===== src/rtl/wiscf15_pkg.sv =====
// Shared WISC-F15 definitions: ALU opcodes, branch condition codes, the flag
// bundle, and the per-opcode flag-update mask used by both the ALU and the
// EX/MEM stage.
package wiscf15_pkg;

  localparam logic [3:0] OpAdd    = 4'b0000;
  localparam logic [3:0] OpPaddsb = 4'b0001;
  localparam logic [3:0] OpSub    = 4'b0010;
  localparam logic [3:0] OpNand   = 4'b0011;
  localparam logic [3:0] OpXor    = 4'b0100;
  localparam logic [3:0] OpSll    = 4'b0101;
  localparam logic [3:0] OpSrl    = 4'b0110;
  localparam logic [3:0] OpSra    = 4'b0111;
  localparam logic [3:0] OpLw     = 4'b1000;
  localparam logic [3:0] OpSw     = 4'b1001;
  localparam logic [3:0] OpHlt    = 4'b1111;

  typedef enum logic [2:0] {
    CccNe     = 3'b000,
    CccEq     = 3'b001,
    CccGt     = 3'b010,
    CccLt     = 3'b011,
    CccGe     = 3'b100,
    CccLe     = 3'b101,
    CccOv     = 3'b110,
    CccAlways = 3'b111
  } ccc_e;

  typedef struct packed {
    logic z;
    logic v;
    logic n;
  } flags_t;

  // Which architectural flags an opcode writes when it retires from EX.
  function automatic flags_t flag_mask(logic [3:0] func);
    flags_t m;
    m = '0;
    case (func)
      OpAdd, OpSub:                       m = 3'b111;
      OpNand, OpXor, OpSll, OpSrl, OpSra: m.z = 1'b1;
      default:                            m = '0;
    endcase
    return m;
  endfunction

endpackage


===== src/rtl/wiscf15_ex_mem_stage_if.sv =====
// EX/MEM stage bus: EX-side inputs, stall/flush control, branch condition
// query and the registered MEM-side outputs.
//   master : upstream / environment (drives ex_*, stall, flush, br_ccc)
//   slave  : the EX/MEM stage itself
interface wiscf15_ex_mem_stage_if #(
  parameter int unsigned DW = 16,
  parameter int unsigned RW = 4
);
  logic          ex_valid;
  logic [3:0]    ex_func;
  logic [DW-1:0] ex_result;
  logic          ex_v;
  logic          ex_z;
  logic          ex_n;
  logic [DW-1:0] ex_st_data;
  logic [RW-1:0] ex_dst;
  logic          ex_rf_we;
  logic          stall;
  logic          flush;
  logic [2:0]    br_ccc;

  logic          br_taken;
  logic          flag_z;
  logic          flag_v;
  logic          flag_n;
  logic          mem_valid;
  logic [DW-1:0] mem_addr;
  logic [DW-1:0] mem_wdata;
  logic          mem_re;
  logic          mem_we;
  logic [RW-1:0] mem_dst;
  logic          mem_rf_we;
  logic          halt;

  modport master (
    output ex_valid, ex_func, ex_result, ex_v, ex_z, ex_n, ex_st_data, ex_dst, ex_rf_we,
    output stall, flush, br_ccc,
    input  br_taken, flag_z, flag_v, flag_n, mem_valid, mem_addr, mem_wdata,
    input  mem_re, mem_we, mem_dst, mem_rf_we, halt
  );

  modport slave (
    input  ex_valid, ex_func, ex_result, ex_v, ex_z, ex_n, ex_st_data, ex_dst, ex_rf_we,
    input  stall, flush, br_ccc,
    output br_taken, flag_z, flag_v, flag_n, mem_valid, mem_addr, mem_wdata,
    output mem_re, mem_we, mem_dst, mem_rf_we, halt
  );
endinterface


===== src/rtl/wiscf15_flag_unit.sv =====
// Architectural Z/V/N register with per-opcode update mask, EX bypass and
// branch condition decode.
//   i_live     : EX instruction is real and not killed (valid & ~flush & ~halt)
//   i_stall    : hold the flag register
//   i_func     : EX opcode
//   i_ex_flags : raw ALU flags of the EX instruction
//   i_ccc      : condition code of the branch in decode
//   o_flags    : registered architectural flags
//   o_br_taken : condition met, evaluated on the bypassed flags
module wiscf15_flag_unit
  import wiscf15_pkg::*;
(
  input  logic       clk,
  input  logic       rst_n,
  input  logic       i_live,
  input  logic       i_stall,
  input  logic [3:0] i_func,
  input  flags_t     i_ex_flags,
  input  logic [2:0] i_ccc,
  output flags_t     o_flags,
  output logic       o_br_taken
);

  flags_t r_flags;
  flags_t w_mask;
  flags_t w_eff;
  logic   w_br;

  assign w_mask = i_live ? flag_mask(i_func) : '0;

  // Bypass ignores stall: decode must see the result the EX op will commit.
  always_comb begin
    w_eff.z = w_mask.z ? i_ex_flags.z : r_flags.z;
    w_eff.v = w_mask.v ? i_ex_flags.v : r_flags.v;
    w_eff.n = w_mask.n ? i_ex_flags.n : r_flags.n;
  end

  // With a zero mask w_eff equals r_flags, so bubbles leave the flags alone.
  always_ff @(posedge clk or negedge rst_n) begin
    if (!rst_n) begin
      r_flags <= '0;
    end else if (!i_stall) begin
      r_flags <= w_eff;
    end
  end

  always_comb begin
    w_br = 1'b0;
    unique case (ccc_e'(i_ccc))
      CccNe:     w_br = ~w_eff.z;
      CccEq:     w_br = w_eff.z;
      CccGt:     w_br = ~w_eff.z & ~w_eff.n;
      CccLt:     w_br = w_eff.n;
      CccGe:     w_br = w_eff.z | ~w_eff.n;
      CccLe:     w_br = w_eff.n | w_eff.z;
      CccOv:     w_br = w_eff.v;
      CccAlways: w_br = 1'b1;
      default:   w_br = 1'b0;
    endcase
  end

  assign o_flags    = r_flags;
  assign o_br_taken = w_br;

endmodule


===== src/rtl/wiscf15_ex_mem_stage.sv =====
// WISC-F15 EX/MEM pipeline register. Captures the ALU result and control one
// cycle after EX, gates memory and register-file strobes with mem_valid,
// latches a sticky halt on HLT, and hosts the flag unit for branch decode.
//   clk, rst_n : clock, asynchronous active-low reset
//   bus        : slave side of wiscf15_ex_mem_stage_if (EX inputs, stall,
//                flush, br_ccc in; mem_*, flags, br_taken, halt out)
module wiscf15_ex_mem_stage
  import wiscf15_pkg::*;
#(
  parameter int unsigned DW = 16,
  parameter int unsigned RW = 4
) (
  input  logic                   clk,
  input  logic                   rst_n,
  wiscf15_ex_mem_stage_if.slave  bus
);

  logic          r_valid;
  logic [DW-1:0] r_addr;
  logic [DW-1:0] r_wdata;
  logic [RW-1:0] r_dst;
  logic          r_is_lw;
  logic          r_is_sw;
  logic          r_rf_we;
  logic          r_halt;

  logic          w_live;
  logic          w_accept;
  logic          w_is_hlt;
  logic          w_is_sw;
  flags_t        w_ex_flags;
  flags_t        w_flags;

  assign w_live   = bus.ex_valid & ~bus.flush & ~r_halt;
  assign w_accept = w_live & ~bus.stall;
  assign w_is_hlt = (bus.ex_func == OpHlt);
  assign w_is_sw  = (bus.ex_func == OpSw);

  // Data fields track EX on bubbles too; only r_valid and the strobes matter.
  always_ff @(posedge clk or negedge rst_n) begin
    if (!rst_n) begin
      r_valid <= 1'b0;
      r_addr  <= '0;
      r_wdata <= '0;
      r_dst   <= '0;
      r_is_lw <= 1'b0;
      r_is_sw <= 1'b0;
      r_rf_we <= 1'b0;
      r_halt  <= 1'b0;
    end else if (!bus.stall) begin
      r_valid <= w_accept;
      r_addr  <= bus.ex_result;
      r_wdata <= bus.ex_st_data;
      r_dst   <= bus.ex_dst;
      r_is_lw <= (bus.ex_func == OpLw);
      r_is_sw <= w_is_sw;
      r_rf_we <= bus.ex_rf_we & ~w_is_sw & ~w_is_hlt;
      if (w_accept && w_is_hlt) begin
        r_halt <= 1'b1;
      end
    end
  end

  assign w_ex_flags = '{z: bus.ex_z, v: bus.ex_v, n: bus.ex_n};

  wiscf15_flag_unit u_flag_unit (
    .clk        (clk),
    .rst_n      (rst_n),
    .i_live     (w_live),
    .i_stall    (bus.stall),
    .i_func     (bus.ex_func),
    .i_ex_flags (w_ex_flags),
    .i_ccc      (bus.br_ccc),
    .o_flags    (w_flags),
    .o_br_taken (bus.br_taken)
  );

  assign bus.flag_z    = w_flags.z;
  assign bus.flag_v    = w_flags.v;
  assign bus.flag_n    = w_flags.n;
  assign bus.mem_valid = r_valid;
  assign bus.mem_addr  = r_addr;
  assign bus.mem_wdata = r_wdata;
  assign bus.mem_dst   = r_dst;
  assign bus.mem_re    = r_valid & r_is_lw;
  assign bus.mem_we    = r_valid & r_is_sw;
  assign bus.mem_rf_we = r_valid & r_rf_we;
  assign bus.halt      = r_halt;

endmodule


===== src/flat_wrapper.sv =====
// flat-port wrapper written by rule: the top's interface ports become plain ports
module wiscf15_ex_mem_stage_flat import wiscf15_pkg::*;
#(
  parameter int unsigned DW = 16,
  parameter int unsigned RW = 4
)
  (clk, rst_n, bus_ex_valid, bus_ex_func, bus_ex_result, bus_ex_v, bus_ex_z, bus_ex_n, bus_ex_st_data, bus_ex_dst, bus_ex_rf_we, bus_stall, bus_flush, bus_br_ccc, bus_br_taken, bus_flag_z, bus_flag_v, bus_flag_n, bus_mem_valid, bus_mem_addr, bus_mem_wdata, bus_mem_re, bus_mem_we, bus_mem_dst, bus_mem_rf_we, bus_halt);
  wiscf15_ex_mem_stage_if #(.DW(DW), .RW(RW)) bus_i ();
  input  logic clk;
  input  logic rst_n;
  input wire logic [$bits(bus_i.ex_valid)-1:0] bus_ex_valid;
  input wire logic [$bits(bus_i.ex_func)-1:0] bus_ex_func;
  input wire logic [$bits(bus_i.ex_result)-1:0] bus_ex_result;
  input wire logic [$bits(bus_i.ex_v)-1:0] bus_ex_v;
  input wire logic [$bits(bus_i.ex_z)-1:0] bus_ex_z;
  input wire logic [$bits(bus_i.ex_n)-1:0] bus_ex_n;
  input wire logic [$bits(bus_i.ex_st_data)-1:0] bus_ex_st_data;
  input wire logic [$bits(bus_i.ex_dst)-1:0] bus_ex_dst;
  input wire logic [$bits(bus_i.ex_rf_we)-1:0] bus_ex_rf_we;
  input wire logic [$bits(bus_i.stall)-1:0] bus_stall;
  input wire logic [$bits(bus_i.flush)-1:0] bus_flush;
  input wire logic [$bits(bus_i.br_ccc)-1:0] bus_br_ccc;
  output wire logic [$bits(bus_i.br_taken)-1:0] bus_br_taken;
  output wire logic [$bits(bus_i.flag_z)-1:0] bus_flag_z;
  output wire logic [$bits(bus_i.flag_v)-1:0] bus_flag_v;
  output wire logic [$bits(bus_i.flag_n)-1:0] bus_flag_n;
  output wire logic [$bits(bus_i.mem_valid)-1:0] bus_mem_valid;
  output wire logic [$bits(bus_i.mem_addr)-1:0] bus_mem_addr;
  output wire logic [$bits(bus_i.mem_wdata)-1:0] bus_mem_wdata;
  output wire logic [$bits(bus_i.mem_re)-1:0] bus_mem_re;
  output wire logic [$bits(bus_i.mem_we)-1:0] bus_mem_we;
  output wire logic [$bits(bus_i.mem_dst)-1:0] bus_mem_dst;
  output wire logic [$bits(bus_i.mem_rf_we)-1:0] bus_mem_rf_we;
  output wire logic [$bits(bus_i.halt)-1:0] bus_halt;
  assign bus_i.ex_valid = bus_ex_valid;
  assign bus_i.ex_func = bus_ex_func;
  assign bus_i.ex_result = bus_ex_result;
  assign bus_i.ex_v = bus_ex_v;
  assign bus_i.ex_z = bus_ex_z;
  assign bus_i.ex_n = bus_ex_n;
  assign bus_i.ex_st_data = bus_ex_st_data;
  assign bus_i.ex_dst = bus_ex_dst;
  assign bus_i.ex_rf_we = bus_ex_rf_we;
  assign bus_i.stall = bus_stall;
  assign bus_i.flush = bus_flush;
  assign bus_i.br_ccc = bus_br_ccc;
  assign bus_br_taken = bus_i.br_taken;
  assign bus_flag_z = bus_i.flag_z;
  assign bus_flag_v = bus_i.flag_v;
  assign bus_flag_n = bus_i.flag_n;
  assign bus_mem_valid = bus_i.mem_valid;
  assign bus_mem_addr = bus_i.mem_addr;
  assign bus_mem_wdata = bus_i.mem_wdata;
  assign bus_mem_re = bus_i.mem_re;
  assign bus_mem_we = bus_i.mem_we;
  assign bus_mem_dst = bus_i.mem_dst;
  assign bus_mem_rf_we = bus_i.mem_rf_we;
  assign bus_halt = bus_i.halt;
  wiscf15_ex_mem_stage #(.DW(DW), .RW(RW)) u_core (.clk(clk), .rst_n(rst_n), .bus(bus_i));
endmodule

===== config.mk =====
export PLATFORM = asap7
export DESIGN_NAME = wiscf15_ex_mem_stage_flat
export DESIGN_NICKNAME = d
export VERILOG_FILES = /design/src/rtl/wiscf15_pkg.sv /design/src/rtl/wiscf15_ex_mem_stage_if.sv /design/src/rtl/wiscf15_flag_unit.sv /design/src/rtl/wiscf15_ex_mem_stage.sv /design/src/flat_wrapper.sv
export SDC_FILE = /design/constraint.sdc
export NUM_CORES = 1
export LEC_CHECK = 0
export BUFFER_PORTS_ARGS = -buffer_cell BUFx4_ASAP7_75t_R
export CAP_MARGIN = 10
export CORE_ASPECT_RATIO = 0.7
export CORE_MARGIN = 2.5
export CORE_UTILIZATION = 53
export CORNER = TC
export CTS_CLUSTER_SIZE = 24
export DETAILED_ROUTE_END_ITERATION = 12
export PLACE_DENSITY = 0.95
export SLEW_MARGIN = 40
export SYNTH_ARGS = -nofsm -noshare
export SYNTH_HDL_FRONTEND = slang
export SYNTH_HIERARCHICAL = 1
export SYNTH_MINIMUM_KEEP_SIZE = 0
export SYNTH_SLANG_ARGS = --single-unit

===== constraint.sdc =====
# times in ps, capacitances in fF
create_clock -name clk -period 470 [get_ports clk]
set_input_delay 47 -clock clk [delete_from_list [all_inputs] [get_ports clk]]
set_output_delay 47 -clock clk [all_outputs]
set_load 0.5 [all_outputs]

==> results of run 1 <==
## critical path: stages, from the launching register on
cell	delay (ps)
DFFASRHQNx1	66
AND3x1	37
INVx1	14
OR5x1	41
OA211x2	38
AO21x1	22
AO221x1	33
AOI22x1	14
BUFx4	25
## per-stage QoR
| step | power, mW | utilization [%] |
|---|---|---|
| finish | 0.245 | 81.7 |
| global route | 0.253 | 81.7 |
| CTS | 0.246 | 81.7 |
| detailed placement | 0.178 | 79.9 |
| global placement | 0.177 | 79.9 |
| floorplan | 0.141 | - |
## layout make-up
| cell class | count | share of cell area, % |
|---|---|---|
| Tap cell | 44 | 2.95 |
| Multi-Input combinational cell | 113 | 24.2 |
| Tie cell | 44 | 4.43 |
| Clock buffer | 8 | 2.18 |
| Sequential cell | 44 | 38.4 |
| Timing Repair Buffer | 96 | 22.5 |
| Inverter | 52 | 5.30 |
## layout by cell type (no fill, tap or decap), types with 4 or more instances in the layout
cell / instances
AND2x2: 38
OA21x2: 4
NOR2x1: 4
DFFASRHQNx1: 44
AO21x1: 41
BUFx2: 5
BUFx4: 96
TIEHIx1: 44
NAND2x1: 6
INVx1: 50
## power groups by stage
stage	combinational, mW	clock (mW)	sequential (mW)
floorplan	0.0360	0	0.105
global placement	0.0720	0	0.105
detailed placement	0.0728	0	0.106
CTS	0.0731	0.0707	0.103
global route	0.0765	0.0732	0.103
finish	0.0727	0.0700	0.103
## sequential cells by signal, summed over array words and instances (netlist names)
name                        count
u_core/bus.halt                 1
u_core/bus.mem_addr            16
u_core/r_rf_we                  1
u_core/r_is_sw                  1
u_core/bus.mem_dst              4
u_core/r_is_lw                  1
u_core/u_flag_unit/o_flags      3
u_core/bus.mem_valid            1
u_core/bus.mem_wdata           16
## worst max path at each step
stage                           startpoint           end  slack (ps)  cells past startpoint
2_1_floorplan  u_core/bus.halt$_DFFE_PN0P_  bus_br_taken         180                      7
3_3_place_gp                     bus_flush  bus_br_taken         126                     10
3_5_place_dp                     bus_flush  bus_br_taken         122                     10
4_1_cts        u_core/bus.halt$_DFFE_PN0P_  bus_br_taken          79                      8
5_1_grt        u_core/bus.halt$_DFFE_PN0P_  bus_br_taken          65                      8
6_report       u_core/bus.halt$_DFFE_PN0P_  bus_br_taken          77                      8
## metal layers
metal  vias to the layer above  GRT usage (%)
M7                           -              0
M6                           0              0
M5                           0           3.20
M4                          43           5.61
M3                         223           9.13
M2                        1248           11.9
M1                         902              -
## logic make-up after synthesis
logic type	Yosys count	synth area share [%]
buffers and inverters	60	10.0
AND/OR/NAND/NOR	57	16.9
AO/OA/AOI/OAI	54	16.8
flip-flops	44	54.9
XOR/XNOR	2	1.06
other	2	0.288
==> metrics.yaml, run 1 <==
setup_path:
  critPathArrivalTime_ps: 346
  r2r_slack_ps: 243
  start_kind: "flip-flop"
  crit_required_ps: 423
  critPathMaxFanout: 4
  crit_type: "reg2out"
  r2r_end: "u_core/u_flag_unit/o_flags[1]$_DFFE_PN0N_"
  rr_startpoint: "u_core/bus.halt$_DFFE_PN0P_"
  ff2ff_path_depth: 5
  endpoint_kind: "primary output"
route:
  num_vias: 2416
  dr.pass1.iters: 4
  antenna_left: 0
  wl_per_cell_um: 2.00
  wirelength_um: 800
  drt_iter0_drc: 74
  vias_per_cell: 6.02
  wl_m4_um: 159
  topRoutingLayerUsed: "M5"
  drc: 0
  dr_wl_m3_um: 300
  drt-m2-wl_um: 270
synthesis:
  synthMostInstantiatedCell: "INVx1"
  synth_top_area_share_pct: 54.9
  async_flop_share_pct: 100
  yosys.area.top_type: "DFFASRHQNx1"
  synth_seq_cells: 44
  synth_cell_types: 24
  yosys-top-cells-count: "INVx1, DFFASRHQNx1, AO21x1"
  netlist_area_um2: 30.4
  avgSynthCellArea_um2: 0.139
  synthFlopType: "DFFASRHQNx1"
  ys_top_cells_by_area: "DFFASRHQNx1, AO21x1, AND2x2"
  synth_warnings: 34
  syn_inst: 219
  ys_seq_area_share_pct: 54.9
floorplan:
  die_area_um2: 159
  rows: 22
  initial_utilization_pct: 57.0
  die_h_um: 11.3
  fp.dieW_um: 14.0
  core_area_um2: 53.2
  io-pin-count: 97
clocking:
  cts_tree: "built"
  cts_buffer_depth: 2
  cts_sinks: 44
  holdBufCountCts: 0
  clk_pin_slew_ps: 38
  cts_setup_buffers: 0
  cts_root_buf: "BUFx2"
  cts_max_level: 2
  clk_latency_ps: 54
  cts_made_buffers: 5
  ctsResizeCount: 0
pwr:
  peakVddDrop_uv: 2530
  p_per_area_nw_per_um2: 5640
  switchingPower_uw: 68.0
  p_int_uw: 177
  power_leakage_nw: 32.1
  comb_power_share_pct: 29.6
  p_sw_share_pct: 27.7
  clkPwrFrac_pct: 28.5
  seqPwrFrac_pct: 41.9
cells_and_area:
  final_area_um2: 43.5
  area_growth_pct: 43.2
  nFillCells: 265
  final_net_count: 408
  multi_input_area_um2: 10.5
  drive_above_1_share_pct: 42.9
  instances_no_fill: 401
  area.sequential_um2: 16.7
  n_antenna_cell: 0
timing:
  rsz0062_at_grt: "false"
  period_minus_slack_ps: 393
  slew_headroom_pct: 53.1
  worst_pin_slew_ps: 150
  whs_ps: 3.06
  min_period_over_period_pct: 83.6
  maxSlewViolCount: 0
  max_freq_mhz: 2550
  finalSetupTns_ps: 0
  finalSetupViolCount: 0
  hold_viol: 0
  worst_slack_ps: 77.1
  skew_ps: 5.01
grt:
  grt_pass1_wl_um: 1190
  grt_max_degree: 48
  grt-ovfl-total: 0
  grt.total_usage_pct: 5.95
  grt_pass1_vias: 2280
status:
  outcome: "finished clean"
min_path:
  hold_path_class: "in2async"
placement:
  dpl_cell_area_um2: 42.5
  pre_cts_slack_ps: 122
  post-dp-hpwl_um: 641
  port_buffers: 96
  gp_congestion: 0.517
  dp_cells: 393
job:
  maxCapViolCount: 0
No activity file was read; power rests on OpenSTA's default activity.
==> run 2: changes to the inputs <==
--- a/config.mk
+++ b/config.mk
@@ -5,15 +5,16 @@
 export SDC_FILE = /design/constraint.sdc
 export NUM_CORES = 1
 export LEC_CHECK = 0
+export ABC_AREA = 1
 export BUFFER_PORTS_ARGS = -buffer_cell BUFx4_ASAP7_75t_R
 export CAP_MARGIN = 10
 export CORE_ASPECT_RATIO = 0.7
 export CORE_MARGIN = 2.5
-export CORE_UTILIZATION = 53
+export CORE_UTILIZATION = 51
 export CORNER = TC
 export CTS_CLUSTER_SIZE = 24
 export DETAILED_ROUTE_END_ITERATION = 12
-export PLACE_DENSITY = 0.95
+export PLACE_DENSITY = 0.92
 export SLEW_MARGIN = 40
 export SYNTH_ARGS = -nofsm -noshare
 export SYNTH_HDL_FRONTEND = slang
==> constraint.sdc (replaced) <==
# times in ps, capacitances in fF
create_clock -name clk -period 400 [get_ports clk]
set_input_delay 40 -clock clk [delete_from_list [all_inputs] [get_ports clk]]
set_output_delay 40 -clock clk [all_outputs]
set_load 0.5 [all_outputs]
==> run 2 against run 1 <==
Effect of this change:
- non-clock buffer count rose by 2
- clock skew fell by 1.4 ps
- flip-flop and latch count is the same
- critical path type unchanged
- sequential power up 18%
- critical endpoint unchanged
==> metrics.yaml, run 2 <==
status:
  outcome: "finished clean"
grt:
  m4_usage_pct: 4.93
  grt-ovfl-total: 0
  grt_pass1_wl_um: 1260
  grt_util_m2_pct: 11.0
  grt_pass1_vias: 2447
  grt.total_usage_pct: 5.68
  busiest_layer: "M2"
  use_m3_pct: 9.35
  grt_max_degree: 79
setup_path:
  start_kind: "flip-flop"
  cp_num_buf_inv: 2
  endpoint_kind: "primary output"
  crit_type: "reg2out"
  critPathArrivalTime_ps: 345
  critPathTopFamily: "simple AND/OR/NAND/NOR gates"
  path_cells: "NAND2x1, NOR2x2, INVx2, NOR2x2, AND2x4, AOI21x1, OAI21x1, NAND2x1, AOI21x1, BUFx4"
  crit_required_ps: 360
  critPathMaxFanout: 6
  cpMaxStageDelayCell: "DFFASRHQNx1"
  slowest_delay_ps: 75
route:
  vias_per_cell: 5.88
  dr_wl_m3_um: 321
  dr.pass1.iters: 3
  antenna_left: 0
  wl_m4_um: 158
  wirelength_um: 831
  num_vias: 2548
  drc: 0
  drt_iter0_drc: 91
  wl_per_cell_um: 1.92
  drt-m2-wl_um: 270
floorplan:
  die_area_um2: 176
  die_h_um: 11.9
  initial_utilization_pct: 54.4
  io-pin-count: 97
  rows: 24
  fp.dieW_um: 14.8
  core_area_um2: 63.0
pwr:
  p_total_uw: 276
  power_leakage_nw: 33.4
  peakVddDrop_uv: 2100
  p_per_area_nw_per_um2: 5880
synthesis:
  netlist_area_um2: 34.3
  synth_top_area_share_pct: 48.6
  avgSynthCellArea_um2: 0.139
  synth_seq_cells: 44
  synth_cell_types: 22
  synthFlopType: "DFFASRHQNx1"
  async_flop_share_pct: 100
  syn_inst: 246
  yosys.area.top_type: "DFFASRHQNx1"
  synth_warnings: 34
  ys_seq_area_share_pct: 48.6
  yosys-top-cells-count: "INVx1, NOR2x1, DFFASRHQNx1"
  ys_top_cells_by_area: "DFFASRHQNx1, NOR2x1, INVx1"
timing:
  skew_ps: 3.63
  hold_viol: 0
  period_minus_slack_ps: 385
  min_period_over_period_pct: 96.4
  rsz0062_at_grt: "false"
  finalSetupViolCount: 0
  finalSetupTns_ps: 0
  worst_pin_slew_ps: 180
  max_freq_mhz: 2590
  maxSlewViolCount: 0
  slew_headroom_pct: 43.7
  worst_slack_ps: 14.5
clocking:
  cts_buffer_depth: 2
  clk_pin_slew_ps: 36
  cts_sinks: 44
  cts_max_level: 2
  cts_tree: "built"
  cts_made_buffers: 5
  clk_latency_ps: 54
  cts_root_buf: "BUFx2"
cells_and_area:
  final_cell_mix: "BUFx4, INVx1, NOR2x1"
  n_antenna_cell: 0
  final_common_cell: "BUFx4"
  instances_no_fill: 433
  area_growth_pct: 37.0
  drive_above_1_share_pct: 37.4
  final_net_count: 437
placement:
  dp_cells: 424
  gp_congestion: 0.572
  post-dp-hpwl_um: 697
  port_buffers: 96
  pre_cts_slack_ps: 75.7
min_path:
  hold_path_class: "in2reg"
job:
  maxCapViolCount: 0
[run 2: final cells by class]
cell class                 instances  area [µm²]
timing repair buffer              98        9.96
inverter                          57        2.64
clock buffer                       7       0.714
fill                             318        16.0
sequential                        44        16.7
tie                               44        1.92
tap                               48        1.40
multi-input combinational        135        13.7
[run 2: worst register-to-register path: stages (launching register included)]
cell and delay, ps:
DFFASRHQNx1 75, NAND2x1 28, NOR2x2 21, INVx2 14
NOR2x2 25, AND2x4 33, AOI21x1 16, AO21x1 22
[run 2: per-stage QoR]
step	area (µm²)	util [%]	hold WS [ps]
floorplan	36.1	-	18.8
global placement	45.9	72.9	61.2
detailed placement	45.9	72.9	61.5
CTS	46.7	74.2	5.02
global route	47.0	74.6	2.22
finish	47.0	74.6	6.08
[run 2: layer usage]
metal / part of all wire, % / vias to the layer above
M7: 0 / -
M6: 0 / 0
M5: 9.6 / 0
M4: 19 / 55
M3: 39 / 196
M2: 32 / 1329
M1: - / 968
[run 2: final timing paths]
kind / slack (ps) / to / from / cells after the start
worst max-delay path: 15 / bus_br_taken / u_core/bus.halt$_DFFE_PN0P_ / 10
worst min-delay path: 6 / u_core/bus.mem_wdata[11]$_DFFE_PN0N_ / bus_ex_st_data[11] / 2
worst max register to register: 150 / u_core/u_flag_unit/o_flags[2]$_DFFE_PN0N_ / u_core/bus.halt$_DFFE_PN0P_ / 7
worst min register to register: 72 / u_core/r_is_sw$_DFFE_PN0N_ / u_core/r_is_sw$_DFFE_PN0N_ / 2
max in group asynchronous: 349 / u_core/bus.halt$_DFFE_PN0P_ / rst_n / 2
min in group asynchronous: 8 / u_core/bus.mem_wdata[0]$_DFFE_PN0N_ / rst_n / 2
[run 2: repair_timing]
action                                  CTS  global route
hold buffers                              1             0
gates resized for setup                   0             2
endpoints found under the setup margin    0             1
setup buffers                             0             1
hold endpoints to repair                 12             0
[run 2: cells by family (layout without fill, tap and decap cells)]
kind of cell / after synthesis / in the layout / synth area share [%]
DFF: 44 / 44 / 48.6
and+or+nand+nor: 74 / 74 / 20.7
buffers and inverters: 65 / 162 / 11.8
AOI/OAI and AO/OA: 61 / 61 / 18.6
other: 2 / 44 / 0.255
[run 2: report_power, final]
part	switching (mW)	leakage, nW	internal, mW
logic	0.0376	25.0	0.0480
registers	0.00958	7.55	0.113
clock network	0.0387	0.819	0.0295
total	0.0859	33.4	0.190
==> run 3: changes to the inputs <==
--- a/config.mk
+++ b/config.mk
@@ -8,13 +8,13 @@
 export ABC_AREA = 1
 export BUFFER_PORTS_ARGS = -buffer_cell BUFx4_ASAP7_75t_R
 export CAP_MARGIN = 10
-export CORE_ASPECT_RATIO = 0.7
 export CORE_MARGIN = 2.5
 export CORE_UTILIZATION = 51
 export CORNER = TC
 export CTS_CLUSTER_SIZE = 24
 export DETAILED_ROUTE_END_ITERATION = 12
 export PLACE_DENSITY = 0.92
+export SETUP_SLACK_MARGIN = 50.0
 export SLEW_MARGIN = 40
 export SYNTH_ARGS = -nofsm -noshare
 export SYNTH_HDL_FRONTEND = slang
==> run 3 against run 2 <==
Effect of this change:
- count of clock-buffer cells in the layout did not move
- maximum frequency grew 7.5%
- critical endpoint unchanged
- non-clock buffer count rose by 5
- sequential power is essentially flat
- flip-flop and latch count did not move
- global-route usage barely moved
- total power fell by 0.77%
- clock power down 5.6%
- via count fell by 2.2%
==> metrics.yaml, run 3 (synthesized netlist as in run 2, its figures left out) <==
status:
  outcome: "finished clean"
pwr:
  seqPwrFrac_pct: 44.6
  power_leakage_nw: 35.0
  p_total_uw: 274
  p_int_uw: 188
  clkPwrFrac_pct: 23.5
  switchingPower_uw: 86.1
  comb_power_share_pct: 31.9
  peakVddDrop_uv: 1650
  p_sw_share_pct: 31.4
  p_per_area_nw_per_um2: 5690
min_path:
  min-delay-start: "bus_ex_st_data[9]"
  hold_depth: 2
  whs_endpoint: "u_core/bus.mem_wdata[9]$_DFFE_PN0N_"
  hold_path_class: "in2reg"
cells_and_area:
  nFillCells: 328
  final_cell_mix: "BUFx4, INVx1, NOR2x1"
  drive_above_1_share_pct: 38.2
  area.sequential_um2: 16.7
  area_growth_pct: 40.3
  final_common_cell: "BUFx4"
  n_antenna_cell: 0
  final_net_count: 442
  multi_input_area_um2: 13.7
placement:
  post-dp-hpwl_um: 672
  port_buffers: 96
  pre_cts_slack_ps: 77.7
  gp_congestion: 0.510
grt:
  grt-ovfl-total: 0
  grt.total_usage_pct: 5.67
  grt_max_degree: 79
  grt_pass1_wl_um: 1270
  grt_pass1_vias: 2401
timing:
  maxSlewViolCount: 0
  skew_ps: 5.83
  worst_slack_ps: 41.3
  worst_pin_slew_ps: 110
  min_period_over_period_pct: 89.7
  slew_headroom_pct: 65.5
  hold_viol: 0
  finalSetupViolCount: 0
  finalSetupTns_ps: 0
  rsz0062_at_grt: "true"
  max_freq_mhz: 2790
  period_minus_slack_ps: 359
clocking:
  cts_made_buffers: 5
  cts_tree: "built"
  clk_pin_slew_ps: 39
  cts_sinks: 44
  cts_buffer_depth: 2
  cts_max_level: 2
  cts_root_buf: "BUFx2"
  clk_latency_ps: 54
setup_path:
  crit_type: "reg2out"
  path_cells: "NAND2x1, NOR2x2, INVx2, NOR2x2, AND2x4, AOI21x1, OAI21x1, NAND2x1, AOI21x1, BUFx4f"
  cp_num_buf_inv: 2
  start_kind: "flip-flop"
  critPathTopFamily: "simple AND/OR/NAND/NOR gates"
  endpoint_kind: "primary output"
  r2r_end: "u_core/u_flag_unit/o_flags[2]$_DFFE_PN0N_"
  ff2ff_path_depth: 8
  slowest_delay_ps: 72
  critPathArrivalTime_ps: 319
  r2r_slack_ps: 168
  rr_startpoint: "u_core/bus.halt$_DFFE_PN0P_"
  critical_path_depth: 10
  crit_required_ps: 360
  cpMaxStageDelayCell: "DFFASRHQNx1"
  critPathMaxFanout: 6
route:
  drt_iter0_drc: 91
  vias_per_cell: 5.56
  drc: 0
  antenna_left: 0
  wirelength_um: 823
  num_vias: 2493
  wl_per_cell_um: 1.84
  dr.pass1.iters: 4
floorplan:
  io-pin-count: 97
  rows: 29
  initial_utilization_pct: 53.7
  core_area_um2: 63.8
  fp.dieW_um: 13.2
  die_h_um: 13.2
  die_area_um2: 174
job:
  maxCapViolCount: 0
run 3: cell count changes in the layout (fill, tap and decap cells not counted):
| cell | delta |
|---|---|
| BUFx4 | -1 |
| BUFx10 | +1 |
| BUFx2 | +1 |
| BUFx4f | +1 |
| BUFx8 | -2 |
| BUFx3 | +3 |
| BUFx16f | +2 |
run 3: per-layer routing:
layer / routed length [µm] / track usage [%]
M7: 0 / 0
M2: 307 / 11.9
M5: 82 / 3.81
M3: 341 / 9.44
M4: 92 / 3.07
M6: 0 / 0
run 3: what timing repair did:
action	4_1_cts	5_1_grt
endpoints found under the hold margin	19	0
hold buffers	1	0
resized for setup	3	0
setup endpoints to repair	1	1
pin swaps	13	1
gates cloned	0	0
setup buffers	3	1
run 3: worst register-to-register path, stage by stage, from the launching register on:
cell and delay (ps):
DFFASRHQNx1 70, NAND2x1 18, NOR2x2 17, INVx2 11
NOR2x2 24, BUFx3 26, AOI21x1 11, AOI21x1 18
AO21x1 20
run 3: layout make-up:
| class | count | area share, % |
|---|---|---|
| Inverter | 57 | 5.48 |
| Tap cell | 58 | 3.51 |
| Clock buffer | 7 | 1.33 |
| Timing Repair Buffer | 103 | 22.6 |
| Multi-Input combinational cell | 135 | 28.4 |
| Sequential cell | 44 | 34.7 |
| Tie cell | 44 | 4.00 |
run 3: power groups by stage:
| stage | Sequential (mW) | Combinational (mW) | Clock [mW] |
|---|---|---|---|
| finish | 0.122 | 0.0874 | 0.0644 |
| CTS | 0.122 | 0.0865 | 0.0655 |
| global route | 0.123 | 0.0927 | 0.0695 |
| floorplan | 0.125 | 0.0462 | 0 |
| global placement | 0.125 | 0.0847 | 0 |
| detailed placement | 0.126 | 0.0857 | 0 |
run 3: metrics by stage:
stage	area [µm²]	utilization, %	cells	hold slack (ps)
6_report	48.1	75.4	448	5.13
5_1_grt	48.1	75.4	448	1.00
4_1_cts	47.4	74.2	445	3.45
3_5_place_dp	46.2	72.4	434	61.7
3_3_place_gp	46.2	72.4	434	60.9
2_1_floorplan	36.1	-	288	18.8
run 3: worst max path at each step:
stage	to	from	slack [ps]
final	bus_br_taken	u_core/bus.halt$_DFFE_PN0P_	41
after global routing	bus_br_taken	u_core/bus.halt$_DFFE_PN0P_	26
after CTS	bus_br_taken	u_core/bus.halt$_DFFE_PN0P_	40
after detailed placement	bus_br_taken	u_core/bus.halt$_DFFE_PN0P_	78
after global placement	bus_br_taken	u_core/bus.halt$_DFFE_PN0P_	83
after floorplan	bus_br_taken	u_core/bus.halt$_DFFE_PN0P_	118
